File: src/rtl/seq_pattern_tx_if.sv
// Handshake/stream bundle for the serial pattern transmitter.
// master drives the request side, slave is the transmitter itself.
interface seq_pattern_tx_if #(
  parameter int PAT_W = 4,
  parameter int CNT_W = 4
);
  logic             start;
  logic [PAT_W-1:0] pattern;
  logic [CNT_W-1:0] rep_count;
  logic             x;
  logic             valid;
  logic             frame_end;
  logic             busy;
  logic             done;

  modport master (
    output start, pattern, rep_count,
    input  x, valid, frame_end, busy, done
  );

  modport slave (
    input  start, pattern, rep_count,
    output x, valid, frame_end, busy, done
  );
endinterface

File: src/rtl/seq_pattern_tx.sv
// Serial pattern transmitter: shifts a latched pattern out MSB-first, rep_count times,
// with GAP idle cycles between copies. All outputs come straight from flops.
module seq_pattern_tx #(
  parameter int PAT_W = 4,
  parameter int CNT_W = 4,
  parameter int GAP   = 1
) (
  input  logic           clk,
  input  logic           reset,
  seq_pattern_tx_if.slave bus
);

  localparam int BW = $clog2(PAT_W);
  localparam int GW = (GAP > 1) ? $clog2(GAP) : 1;
  localparam logic [BW-1:0] LAST_BIT = BW'(PAT_W - 1);

  typedef enum logic [1:0] {S_IDLE, S_SEND, S_GAP, S_DONE} state_t;

  state_t           state;
  logic [PAT_W-1:0] pat_lat;
  logic [PAT_W-1:0] shreg;
  logic [BW-1:0]    bit_cnt;
  logic [CNT_W-1:0] rem;
  logic [GW-1:0]    gap_cnt;
  logic             x_q, valid_q, fe_q, busy_q, done_q;

  always_ff @(posedge clk or negedge reset) begin
    if (!reset) begin
      state   <= S_IDLE;
      pat_lat <= '0;
      shreg   <= '0;
      bit_cnt <= '0;
      rem     <= '0;
      gap_cnt <= '0;
      x_q     <= 1'b0;
      valid_q <= 1'b0;
      fe_q    <= 1'b0;
      busy_q  <= 1'b0;
      done_q  <= 1'b0;
    end else begin
      case (state)
        S_IDLE: begin
          if (bus.start) begin
            pat_lat <= bus.pattern;
            shreg   <= bus.pattern;
            bit_cnt <= '0;
            rem     <= bus.rep_count;
            if (bus.rep_count != '0) begin
              state   <= S_SEND;
              x_q     <= bus.pattern[PAT_W-1];
              valid_q <= 1'b1;
              busy_q  <= 1'b1;
            end else begin
              state  <= S_DONE;
              done_q <= 1'b1;
            end
          end
        end
        S_SEND: begin
          if (bit_cnt == LAST_BIT) begin
            // Last bit of a copy is on the wire: account for it and reload.
            rem     <= rem - 1'b1;
            fe_q    <= 1'b0;
            bit_cnt <= '0;
            shreg   <= pat_lat;
            if (rem == CNT_W'(1)) begin
              state   <= S_DONE;
              x_q     <= 1'b0;
              valid_q <= 1'b0;
              busy_q  <= 1'b0;
              done_q  <= 1'b1;
            end else if (GAP > 0) begin
              state   <= S_GAP;
              gap_cnt <= '0;
              x_q     <= 1'b0;
              valid_q <= 1'b0;
            end else begin
              x_q <= pat_lat[PAT_W-1];
            end
          end else begin
            shreg   <= shreg << 1;
            bit_cnt <= bit_cnt + 1'b1;
            x_q     <= shreg[PAT_W-2];
            fe_q    <= (bit_cnt == LAST_BIT - 1'b1);
          end
        end
        S_GAP: begin
          if (gap_cnt == GW'(GAP - 1)) begin
            state   <= S_SEND;
            x_q     <= shreg[PAT_W-1];
            valid_q <= 1'b1;
          end else begin
            gap_cnt <= gap_cnt + 1'b1;
          end
        end
        S_DONE: begin
          done_q <= 1'b0;
          state  <= S_IDLE;
        end
        default: state <= S_IDLE;
      endcase
    end
  end

  assign bus.x         = x_q;
  assign bus.valid     = valid_q;
  assign bus.frame_end = fe_q;
  assign bus.busy      = busy_q;
  assign bus.done      = done_q;

endmodule

File: src/flat_wrapper.sv
// flat-port wrapper written by rule: the top's interface ports become plain ports
module seq_pattern_tx_flat 
#(
  parameter int PAT_W = 4,
  parameter int CNT_W = 4,
  parameter int GAP   = 1
)
  (clk, reset, bus_start, bus_pattern, bus_rep_count, bus_x, bus_valid, bus_frame_end, bus_busy, bus_done);
  seq_pattern_tx_if #(.PAT_W(PAT_W), .CNT_W(CNT_W)) bus_i ();
  input  logic clk;
  input  logic reset;
  input wire logic [$bits(bus_i.start)-1:0] bus_start;
  input wire logic [$bits(bus_i.pattern)-1:0] bus_pattern;
  input wire logic [$bits(bus_i.rep_count)-1:0] bus_rep_count;
  output wire logic [$bits(bus_i.x)-1:0] bus_x;
  output wire logic [$bits(bus_i.valid)-1:0] bus_valid;
  output wire logic [$bits(bus_i.frame_end)-1:0] bus_frame_end;
  output wire logic [$bits(bus_i.busy)-1:0] bus_busy;
  output wire logic [$bits(bus_i.done)-1:0] bus_done;
  assign bus_i.start = bus_start;
  assign bus_i.pattern = bus_pattern;
  assign bus_i.rep_count = bus_rep_count;
  assign bus_x = bus_i.x;
  assign bus_valid = bus_i.valid;
  assign bus_frame_end = bus_i.frame_end;
  assign bus_busy = bus_i.busy;
  assign bus_done = bus_i.done;
  seq_pattern_tx #(.PAT_W(PAT_W), .CNT_W(CNT_W), .GAP(GAP)) u_core (.clk(clk), .reset(reset), .bus(bus_i));
endmodule
File: config.mk
export PLATFORM = asap7
export DESIGN_NAME = seq_pattern_tx_flat
export DESIGN_NICKNAME = d
export VERILOG_FILES = /design/src/rtl/seq_pattern_tx_if.sv /design/src/rtl/seq_pattern_tx.sv /design/src/flat_wrapper.sv
export SDC_FILE = /design/constraint.sdc
export NUM_CORES = 1
export LEC_CHECK = 0
export BUFFER_PORTS_ARGS = -buffer_cell BUFx4_ASAP7_75t_R
export CORE_MARGIN = 1
export CORE_UTILIZATION = 40
export CORNER = TC
export DETAILED_ROUTE_END_ITERATION = 8
export HOLD_SLACK_MARGIN = 5.0
export PLACE_DENSITY = 0.69
export SYNTH_ARGS = -nofsm -noshare
export SYNTH_HDL_FRONTEND = slang
export SYNTH_SLANG_ARGS = --single-unit
File: constraint.sdc
# times in ps, capacitances in fF
create_clock -name clk -period 645 [get_ports clk]
set_clock_uncertainty 20 [all_clocks]
set_input_delay 32.25 -clock clk [delete_from_list [all_inputs] [get_ports clk]]
set_output_delay 32.25 -clock clk [all_outputs]
set_load 5 [all_outputs]
==> results.py, run 1 <==
metrics = {
    "run_status": {
        "run_status": "finished clean",
    },
    "route": {
        "first_pass_iters": 2,
        "detail_route.iter0.violations": 25,
        "routed_wire_length_per_instance_um": 1.397,
        "ant_nets": 0,
        "wirelength_um": 299,
        "vias": 1249,
        "post-route-drc-count": 0,
        "detailed_route_vias_per_instance": 5.836,
    },
    "worst_setup_path": {
        "r2r_start": "u_core.state[0]",
        "crit_path_max_fanout": 13,
        "timing.critical_path.buf_inv": 1,
        "cpPeakStageDelay_ps": 107,
        "timing.critical_path.required_ps": 656,
        "worst-endpoint-arrival_ps": 319,
        "worstSetupStartpoint": "u_core.state[0]",
        "cp_top_family": "flip-flops",
        "crit_chain": "INVx2, NAND2x1, AO22x1, AO22x1",
        "critical_path.most_common_cell": "AO22x1_ASAP7_75t_R",
        "setup.worst_path.start_class": "register",
        "crit_type": "reg -> reg",
        "worst_setup_path_end_kind": "register",
        "critical_path_s_slowest_cell": "DFFASRHQNx1_ASAP7_75t_R",
    },
    "cells_and_area": {
        "postLayoutCellArea_um2": 21.42,
        "insertedDiodeCount": 0,
        "drive_gt1_share_pct": 26.79,
        "nNetsFinal": 180,
        "post-route-util_pct": 53.67,
        "flow.area_growth_from_synthesis_pct": 26.64,
        "final_cells": 214,
    },
    "synthesis": {
        "synth.top_cell.area_share_pct": 47.07,
        "synth-seq-cells": 21,
        "yosysWarnings": 1,
        "most_numerous_cell_in_the_yosys_netlist": "DFFASRHQNx1_ASAP7_75t_R",
        "syn-mean-instance-area_um2": 0.1386,
        "syn-instance-count": 122,
        "dominantRegCellSynth": "DFFASRHQNx1_ASAP7_75t_R",
        "netlist.top_cell.by_area": "DFFASRHQNx1_ASAP7_75t_R",
        "synth-seq-area-share_pct": 47.07,
        "synth.area.top_cells": "DFFASRHQNx1_ASAP7_75t_R (47%), AO21x1_ASAP7_75t_R (8.3%), NAND2x1_ASAP7_75t_R (5.7%)",
        "synth_async_sr_flop_share_pct": 100.0,
        "yosysUniqueCellTypes": 26,
        "yosys-top-cells-count": "DFFASRHQNx1_ASAP7_75t_R (21), AO21x1_ASAP7_75t_R (16), INVx1_ASAP7_75t_R (15)",
        "syn_area_um2": 16.91,
    },
    "sta": {
        "setup_slack_ps": 336.9,
        "worst_slew_margin_rel_pct": 64.53,
        "finalMaxSlewViolations": 0,
        "min_period_over_period_pct": 47.76,
        "fin_tns_setup_ps": 0,
        "finalHoldViolCount": 0,
        "achievable-frequency_mhz": 3246,
        "setup_violations": 0,
        "grt_setup_unrepaired": "no",
        "post-route-min-period_ps": 308.1,
        "tightest_slew_ps": 113.5,
    },
    "global_route": {
        "grt.total_usage_pct": 5.744,
        "first_global_vias": 1192,
        "largest_net_degree_at_the_start_of_global_routing": 22,
        "grt_first_pass_wirelength_um": 514,
        "globalRoute.totalOverflow": 0,
    },
    "die": {
        "coreArea_um2": 39.91,
        "num_rows": 23,
        "die_h_um": 8.502,
        "die_area_um2": 72.28,
        "top_level_ports": 16,
        "floorplan.die.width_um": 8.502,
        "initial_utilization_pct": 42.38,
    },
    "worst_hold_path": {
        "timing.hold.worst.class": "in -> reg",
        "worstHoldStart": "bus_pattern[1]",
    },
    "power_and_ir_drop": {
        "vdd.ir_drop.worst_mv": 0.7532,
        "cellPowerDensity_nw_per_um2": 2388,
        "leakagePower_uw": 0.01660,
    },
    "clock_tree": {
        "clock_tree.buffer_depth": 2,
        "root_buffer": "BUFx2_ASAP7_75t_R",
        "worst_setup_hold_path_clk_slew_ps": 36,
        "cts_buffers": 3,
        "tritoncts_clock_tree": "done",
        "post_cts_resize_count": 0,
        "numClockSinks": 21,
        "clock_latency_ps": 47,
        "htree_levels": 1,
    },
    "placement": {
        "placed_area_um2": 20.32,
        "portBuffers": 15,
        "numPlacedInstances": 199,
        "dp_hpwl_um": 229.6,
        "detailedPlace.worstSlack_ps": 344.4,
        "gp_routability_congestion": 0.4771,
    },
    "flow_run": {
        "drv.max_cap_violation_count": 0,
    },
}
## stage by stage
stage               hold WS [ps]  power (uW)
global placement           23.03       33.15
finish                     6.513       51.16
global route               5.053       52.54
CTS                        5.361       51.27
detailed placement         23.04       33.17
floorplan                 -8.913       30.35
## placed cells by master (no fill, tap or decap), types with 2 or more instances in the layout
cell type	instances
OR3x1_ASAP7_75t_R	4
AO22x1_ASAP7_75t_R	4
TIEHIx1_ASAP7_75t_R	21
INVx1_ASAP7_75t_R	15
BUFx2_ASAP7_75t_R	15
NAND2x1_ASAP7_75t_R	11
AND4x1_ASAP7_75t_R	3
OA21x2_ASAP7_75t_R	9
AND3x1_ASAP7_75t_R	6
OAI21x1_ASAP7_75t_R	2
DFFASRHQNx1_ASAP7_75t_R	21
AO32x1_ASAP7_75t_R	3
AOI21x1_ASAP7_75t_R	4
NOR2x1_ASAP7_75t_R	9
BUFx4_ASAP7_75t_R	15
AO21x1_ASAP7_75t_R	16
## registers in the layout, indices dropped and copies added, names as in the netlist
| register | count |
|---|---|
| u_core.pat_lat | 4 |
| u_core.rem | 4 |
| u_core.shreg | 4 |
| u_core.bit_cnt | 2 |
| u_core.state | 2 |
| u_core.bus.busy | 1 |
| u_core.bus.done | 1 |
| u_core.bus.frame_end | 1 |
| u_core.bus.valid | 1 |
| u_core.bus.x | 1 |
## power by group
group,internal (uW),total [uW],switching [uW]
registers,27.5,27.5,0.0131
logic,2.80,5.74,2.93
clock network,6.35,17.9,11.5
total,36.7,51.2,14.5
## routing by layer
metal	vias up	part of all wire, %	track usage, %	wire length [um]
M7	-	0	0	0
M6	0	0	0	0
M5	0	4.0	2.375	12
M4	14	8.7	1.668	26
M3	75	48	11.28	145
M2	669	38	12.83	115
M1	491	-	-	-
## kinds of logic (layout without fill, tap and decap cells)
group,Yosys count,in the layout,share of synthesized area [%]
flip-flops,21,21,47.07
other,1,21,0.2586
buffers and inverters,20,46,6.207
AO/OA/AOI/OAI,41,41,25.17
AND/OR/NAND/NOR,39,39,21.29
## worst register-to-register path, stage by stage, from the launching register on
cell and delay, ps:
DFFASRHQNx1_ASAP7_75t_R 107, INVx2_ASAP7_75t_R 47, NAND2x1_ASAP7_75t_R 56, AO22x1_ASAP7_75t_R 40, AO22x1_ASAP7_75t_R 23
## what timing repair did
action	CTS	global route
hold buffers	11	0
setup endpoints to repair	0	0
endpoints found under the hold margin	26	0
setup buffers	0	0
## path summary, 6_finish.rpt
check	slack, ps	end	depth (start not counted)
worst max-delay path	337	u_core.rem[3]	4
worst min-delay path	7	u_core.pat_lat[1]	3
worst max register to register	337	u_core.rem[3]	4
worst min register to register	48	u_core.bus.done	2
max in group asynchronous	572	u_core.bus.done	3
min in group asynchronous	7	u_core.pat_lat[1]	3
## final cells by class
class                   count  area [um^2]
flip-flops and latches     21        7.961
inverters                  16       0.7144
repair buffers             26        2.333
well taps                  46        1.341
clock buffers               4       0.2916
fillers                   211        18.49
multi-input cells          80        7.859
tie cells                  21       0.9185
Note: power is estimated with default switching activity, not from simulation.
==> run 2, diff against run 1 <==
- ABC_AREA: not set -> 1
- clock period: 645 -> 305 ps (I/O delays scaled with it)
==> run 2 against run 1 <==
Synthesized area increased by 17%; design area increased by 17%; critical path type unchanged; synthesized cell count increased by 11%; register-to-register slack got worse by 320 ps; maximum frequency increased by 8.7%; worst setup slack got worse by 320 ps; critical endpoint is now u_core.bus.busy; sequential share of layout area decreased by 5.4 points; non-clock buffer count increased by 12.
==> results.py, run 2 <==
metrics = {
    "clock_tree": {
        "root_buffer": "BUFx2_ASAP7_75t_R",
        "worst_setup_hold_path_clk_slew_ps": 36,
        "htree_levels": 1,
        "numClockSinks": 21,
        "clock_latency_ps": 47,
        "clock_tree.buffer_depth": 2,
        "cts_buffers": 3,
        "tritoncts_clock_tree": "done",
    },
    "route": {
        "m4_wirelength_um": 23,
        "max_used_layer": "M5",
        "detailed_route_vias_per_instance": 5.496,
        "wirelength_um": 332,
        "routed_wire_length_per_instance_um": 1.350,
        "ant_nets": 0,
        "vias": 1352,
        "route.layer.m2.wl_um": 131,
        "m3_wirelength_um": 164,
        "first_pass_iters": 2,
        "post-route-drc-count": 0,
        "detail_route.iter0.violations": 15,
    },
    "worst_setup_path": {
        "timing.critical_path.required_ps": 320,
        "crit_type": "reg -> reg",
        "setup.worst_path.start_class": "register",
        "worst-endpoint-arrival_ps": 298,
        "crit_path_max_fanout": 9,
        "worst_setup_path_end_kind": "register",
    },
    "sta": {
        "achievable-frequency_mhz": 3530,
        "fin_tns_setup_ps": 0,
        "finalHoldViolCount": 0,
        "post-route-min-period_ps": 283.3,
        "setup_violations": 0,
        "finalMaxSlewViolations": 0,
        "tightest_slew_ps": 95.50,
        "grt_setup_unrepaired": "no",
        "worst_slew_margin_rel_pct": 70.16,
        "min_period_over_period_pct": 92.88,
    },
    "global_route": {
        "grt_first_pass_wirelength_um": 579,
        "first_global_vias": 1337,
        "globalRoute.totalOverflow": 0,
        "grt.total_usage_pct": 5.613,
        "largest_net_degree_at_the_start_of_global_routing": 22,
    },
    "synthesis": {
        "synth.top_cell.area_share_pct": 40.30,
        "yosysWarnings": 1,
        "synth_async_sr_flop_share_pct": 100.0,
        "dominantRegCellSynth": "DFFASRHQNx1_ASAP7_75t_R",
        "yosysUniqueCellTypes": 22,
        "netlist.top_cell.by_area": "DFFASRHQNx1_ASAP7_75t_R",
        "syn-instance-count": 136,
        "syn-mean-instance-area_um2": 0.1453,
        "synth.area.top_cells": "DFFASRHQNx1_ASAP7_75t_R (40%), NOR2x1_ASAP7_75t_R (9.3%), NAND2x2_ASAP7_75t_R (7.4%)",
        "synth-seq-cells": 21,
        "synth-seq-area-share_pct": 40.30,
        "yosys-top-cells-count": "DFFASRHQNx1_ASAP7_75t_R (21), NOR2x1_ASAP7_75t_R (21), AO21x1_ASAP7_75t_R (12), INVx1_ASAP7_75t_R (12), NAND2x1_ASAP7_75t_R (12)",
        "syn_area_um2": 19.76,
    },
    "placement": {
        "dp_hpwl_um": 265,
        "numPlacedInstances": 221,
        "gp_routability_congestion": 0.5174,
        "portBuffers": 15,
    },
    "die": {
        "top_level_ports": 16,
        "num_rows": 25,
        "floorplan.die.width_um": 9.027,
        "die_h_um": 9.027,
        "die_area_um2": 81.49,
        "coreArea_um2": 47.02,
        "initial_utilization_pct": 42.02,
    },
    "power_and_ir_drop": {
        "total_switching_power_uw": 275.4,
        "leakagePower_uw": 0.01575,
        "fin_total_pwr_uw": 574.7,
        "cellPowerDensity_nw_per_um2": 22900,
        "power_switching_share_pct": 47.92,
        "clock_power_share_pct": 6.6,
        "p_int_uw": 299.3,
        "power.sequential.fraction_pct": 30.2,
        "vdd.ir_drop.worst_mv": 4.278,
        "portion_of_total_power_attributed_to_combinational_logic_pct": 63.1,
    },
    "worst_hold_path": {
        "timing.hold.worst.class": "in -> async",
    },
    "cells_and_area": {
        "final_cells": 246,
        "insertedDiodeCount": 0,
        "flow.area_growth_from_synthesis_pct": 27.01,
        "reg.largest.list": "u_core.pat_lat: 4 flops, u_core.rem: 4 flops, u_core.shreg: 4 flops",
        "layout.cells.most_common_list": "BUFx2_ASAP7_75t_R (25), NOR2x1_ASAP7_75t_R (21), DFFASRHQNx1_ASAP7_75t_R (21), TIEHIx1_ASAP7_75t_R (21), BUFx4_ASAP7_75t_R (15)",
        "mostFrequentLayoutCell": "BUFx2_ASAP7_75t_R",
        "nNetsFinal": 208,
        "drive_gt1_share_pct": 36.73,
    },
    "run_status": {
        "run_status": "finished clean",
    },
    "flow_run": {
        "drv.max_cap_violation_count": 0,
    },
}
run 2: worst paths after layout:
kind	start	to	slack [ps]	cells past startpoint
min reg2reg	u_core.bus.valid	u_core.bus.valid	35	1
min in group clk	bus_rep_count[2]	u_core.rem[2]	7	5
max in group asynchronous	reset	u_core.bus.x	231	4
min	reset	u_core.rem[2]	6	4
max reg2reg	u_core.state[0]	u_core.bus.busy	22	5
max	u_core.state[0]	u_core.bus.busy	22	5
run 2: layer usage:
metal  vias up  track usage, %
M1         537               -
M4          11           1.146
M5           0           2.181
M3          51           11.56
M7           -               0
M2         753           12.38
M6           0               0
run 2: worst max-delay path, cell delays in order, from the launching register on:
cell and delay, ps:
DFFASRHQNx1_ASAP7_75t_R 101, NOR2x2_ASAP7_75t_R 52, NAND2x2_ASAP7_75t_R 37, NAND2x2_ASAP7_75t_R 14, OR3x1_ASAP7_75t_R 31, NAND2x1_ASAP7_75t_R 13
run 2: layout make-up:
type                            count  area (um^2)
Tie cell                           21       0.9185
Clock buffer                        4       0.2916
Inverter                           17       0.9185
Fill cell                         243        21.93
Sequential cell                    21        7.961
Timing Repair Buffer               38        3.237
Tap cell                           50        1.458
Multi-Input combinational cell     95        10.31
run 2: cells by family (layout without fill, tap and decap cells):
kind of cell    after synthesis  after routing  synth area share (%)
compound gates               38             38                 21.11
flops                        21             21                 40.30
simple gates                 57             57                 31.07
buf+inv                      19             59                 7.306
other cells                   1             21                0.2214
run 2: metrics by stage:
step | utilization [%] | hold slack (ps) | setup slack [ps] | area, um^2
finish | 53.36 | 6.057 | 21.70 | 25.09
global placement | 49.49 | 6.724 | 25.29 | 23.27
global route | 53.36 | 5.411 | 13.53 | 25.09
floorplan | - | -25.91 | 42.70 | 20.63
detailed placement | 49.49 | 6.536 | 22.23 | 23.27
CTS | 53.21 | 5.563 | 21.71 | 25.02
run 2: power groups by stage:
stage | combinational (uW) | clock, uW | sequential, uW
2_1_floorplan | 326 | 0 | 171
3_3_place_gp | 353 | 0 | 176
3_5_place_dp | 357 | 0 | 178
4_1_cts | 364 | 39.0 | 174
5_1_grt | 380 | 41.3 | 177
6_report | 363 | 38.2 | 174
run 2: what timing repair did:
| action | in CTS | in global routing |
|---|---|---|
| hold buffers | 20 | 1 |
| gates resized for setup | 0 | 0 |
| setup buffers | 0 | 0 |
| hold endpoints to repair | 34 | 1 |
==> run 3, diff against run 2 <==
- RECOVER_POWER: not set -> 50
- clock period: 305 -> 280 ps (I/O delays scaled with it)
==> run 3 against run 2 <==
Power rose by 15%; hold slack gained 0.59 ps; critical path depth grew 2; critical endpoint is now u_core.shreg[0]; largest power group unchanged; worst setup slack worse by 4.1 ps; combinational power up 17%; maximum frequency grew 8.0%; die area unchanged; design area is 3.1% higher; cell count grew 2.8%; clock power increased by 42%; routed wire length rose by 2.4%.
==> results.py, run 3 (synthesized netlist as in run 2, its figures left out) <==
metrics = {
    "run_status": {
        "run_status": "finished clean",
    },
    "sta": {
        "setup_violations": 0,
        "min_period_over_period_pct": 93.72,
        "grt_setup_unrepaired": "no",
        "tightest_slew_ps": 93.16,
        "post-route-min-period_ps": 262.4,
        "achievable-frequency_mhz": 3811,
        "worst_slew_margin_rel_pct": 70.89,
        "finalHoldViolCount": 0,
        "fin_tns_setup_ps": 0,
        "finalMaxSlewViolations": 0,
    },
    "global_route": {
        "grt.total_usage_pct": 5.796,
        "largest_net_degree_at_the_start_of_global_routing": 22,
        "grt-busiest-layer": "M2",
        "globalRoutem4Util_pct": 1.042,
        "grtUsagem3_pct": 12.20,
        "globalRoute.totalOverflow": 0,
        "first_global_vias": 1332,
        "groute.layer.m2.usage_pct": 12.47,
        "grt_first_pass_wirelength_um": 596,
    },
    "worst_hold_path": {
        "hold_path_depth": 5,
        "min_to": "u_core.shreg[2]",
        "worstHoldStart": "bus_pattern[2]",
        "timing.hold.worst.class": "in -> reg",
    },
    "route": {
        "routed_wire_length_per_instance_um": 1.344,
        "post-route-drc-count": 0,
        "detail_route.iter0.violations": 29,
        "first_pass_iters": 2,
        "vias": 1337,
        "detailed_route_vias_per_instance": 5.285,
        "wirelength_um": 340,
        "ant_nets": 0,
    },
    "die": {
        "num_rows": 25,
        "die_h_um": 9.027,
        "floorplan.die.width_um": 9.027,
        "initial_utilization_pct": 42.02,
        "coreArea_um2": 47.02,
        "top_level_ports": 16,
        "die_area_um2": 81.49,
    },
    "clock_tree": {
        "tritoncts_clock_tree": "done",
        "worst_setup_hold_path_clk_slew_ps": 37,
        "cts_hold_repair.buffers": 26,
        "htree_levels": 1,
        "post_cts_resize_count": 0,
        "numClockSinks": 21,
        "cts_buffers": 3,
        "clock_tree.buffer_depth": 2,
        "root_buffer": "BUFx2_ASAP7_75t_R",
        "postCtsSetupRepairBufs": 0,
        "clock_latency_ps": 48,
    },
    "cells_and_area": {
        "mostFrequentLayoutCell": "BUFx2_ASAP7_75t_R",
        "insertedDiodeCount": 0,
        "drive_gt1_share_pct": 38.92,
        "post-route-util_pct": 55.04,
        "flow.area_growth_from_synthesis_pct": 31.00,
        "nNetsFinal": 215,
        "reg.largest.list": "u_core.pat_lat: 4 flops, u_core.rem: 4 flops, u_core.shreg: 4 flops",
        "layout.cells.most_common_list": "BUFx2_ASAP7_75t_R (29), NOR2x1_ASAP7_75t_R (21), DFFASRHQNx1_ASAP7_75t_R (21), TIEHIx1_ASAP7_75t_R (21), BUFx4_ASAP7_75t_R (15)",
    },
    "worst_setup_path": {
        "regToRegEndpoint": "u_core.shreg[0]",
        "crit_chain": "BUFx6f, NAND2x2, NOR2x1, NOR2x1, INVx2, AOI21x1, AOI22x1",
        "cpPeakStageDelay_ps": 69,
        "crit_path_max_fanout": 8,
        "timing.critical_path.buf_inv": 2,
        "worst-endpoint-arrival_ps": 272,
        "critical_path.most_common_cell": "NOR2x1_ASAP7_75t_R",
        "cp_top_family": "flip-flops",
        "worst_setup_path_end_kind": "register",
        "critical_path_s_slowest_cell": "DFFASRHQNx1_ASAP7_75t_R",
        "r2r_cells": 7,
        "setup.worst_path.start_class": "register",
        "crit_type": "reg -> reg",
        "r2r_start": "u_core.state[0]",
        "r2r_setup_slk_ps": 18,
        "worstSetupStartpoint": "u_core.state[0]",
        "timing.critical_path.required_ps": 289,
    },
    "placement": {
        "dp_hpwl_um": 255.6,
        "gp_routability_congestion": 0.4997,
        "portBuffers": 15,
    },
    "flow_run": {
        "drv.max_cap_violation_count": 0,
    },
    "power_and_ir_drop": {
        "cellPowerDensity_nw_per_um2": 25600,
        "leakagePower_uw": 0.01685,
        "vdd.ir_drop.worst_mv": 4.498,
    },
}
==> run 3: changes by cell type in the layout (fill, tap and decap cells not counted) <==
| cell | change |
|---|---|
| BUFx2_ASAP7_75t_R | +4 |
| BUFx6f_ASAP7_75t_R | +2 |
| BUFx10_ASAP7_75t_R | +1 |
==> run 3: layout make-up <==
| class | instances | area (um^2) |
|---|---|---|
| well taps | 50 | 1.458 |
| tie cells | 21 | 0.9185 |
| fillers | 244 | 21.14 |
| flip-flops and latches | 21 | 7.961 |
| clock buffers | 4 | 0.4228 |
| repair buffers | 45 | 3.893 |
| inverters | 17 | 0.9185 |
| multi-input cells | 95 | 10.31 |
==> run 3: routing by layer <==
| layer | up-vias | wire length, um |
|---|---|---|
| M5 | 0 | 15 |
| M7 | - | 0 |
| M1 | 551 | - |
| M6 | 0 | 0 |
| M2 | 729 | 129 |
| M4 | 11 | 21 |
| M3 | 46 | 173 |
==> run 3: per-stage QoR <==
stage,worst slack [ps],instance area [um^2],instances,total power (uW),hold slack (ps)
after floorplan,17.70,20.63,156,541.6,-27.16
after global placement,22.27,23.56,223,586.1,5.170
after detailed placement,20.18,23.56,223,590.7,5.239
after CTS,18.37,25.88,253,662.5,5.096
after global routing,6.895,25.88,253,688.4,5.164
final,17.59,25.88,253,662.5,6.645
==> run 3: where the power goes <==
group          leakage, uW  switching [uW]  total [uW]  internal [uW]
registers          0.00366            31.0         185            154
logic               0.0127             249         424            175
clock network     0.000512            28.1        54.2           26.0
total               0.0168             308         663            355
==> run 3: worst max path at each step <==
| stage | endpoint | depth (start not counted) |
|---|---|---|
| after floorplan | u_core.bus.done | 8 |
| after global placement | u_core.shreg[0] | 7 |
| after detailed placement | u_core.bus.done | 8 |
| after CTS | u_core.bus.done | 8 |
| after global routing | u_core.bus.done | 8 |
| final | u_core.shreg[0] | 7 |
==> run 3: worst min-delay path: stages <==
cell and delay (ps):
BUFx2_ASAP7_75t_R 15, BUFx4_ASAP7_75t_R 24, BUFx2_ASAP7_75t_R 20, AOI21x1_ASAP7_75t_R 12, AOI22x1_ASAP7_75t_R 10
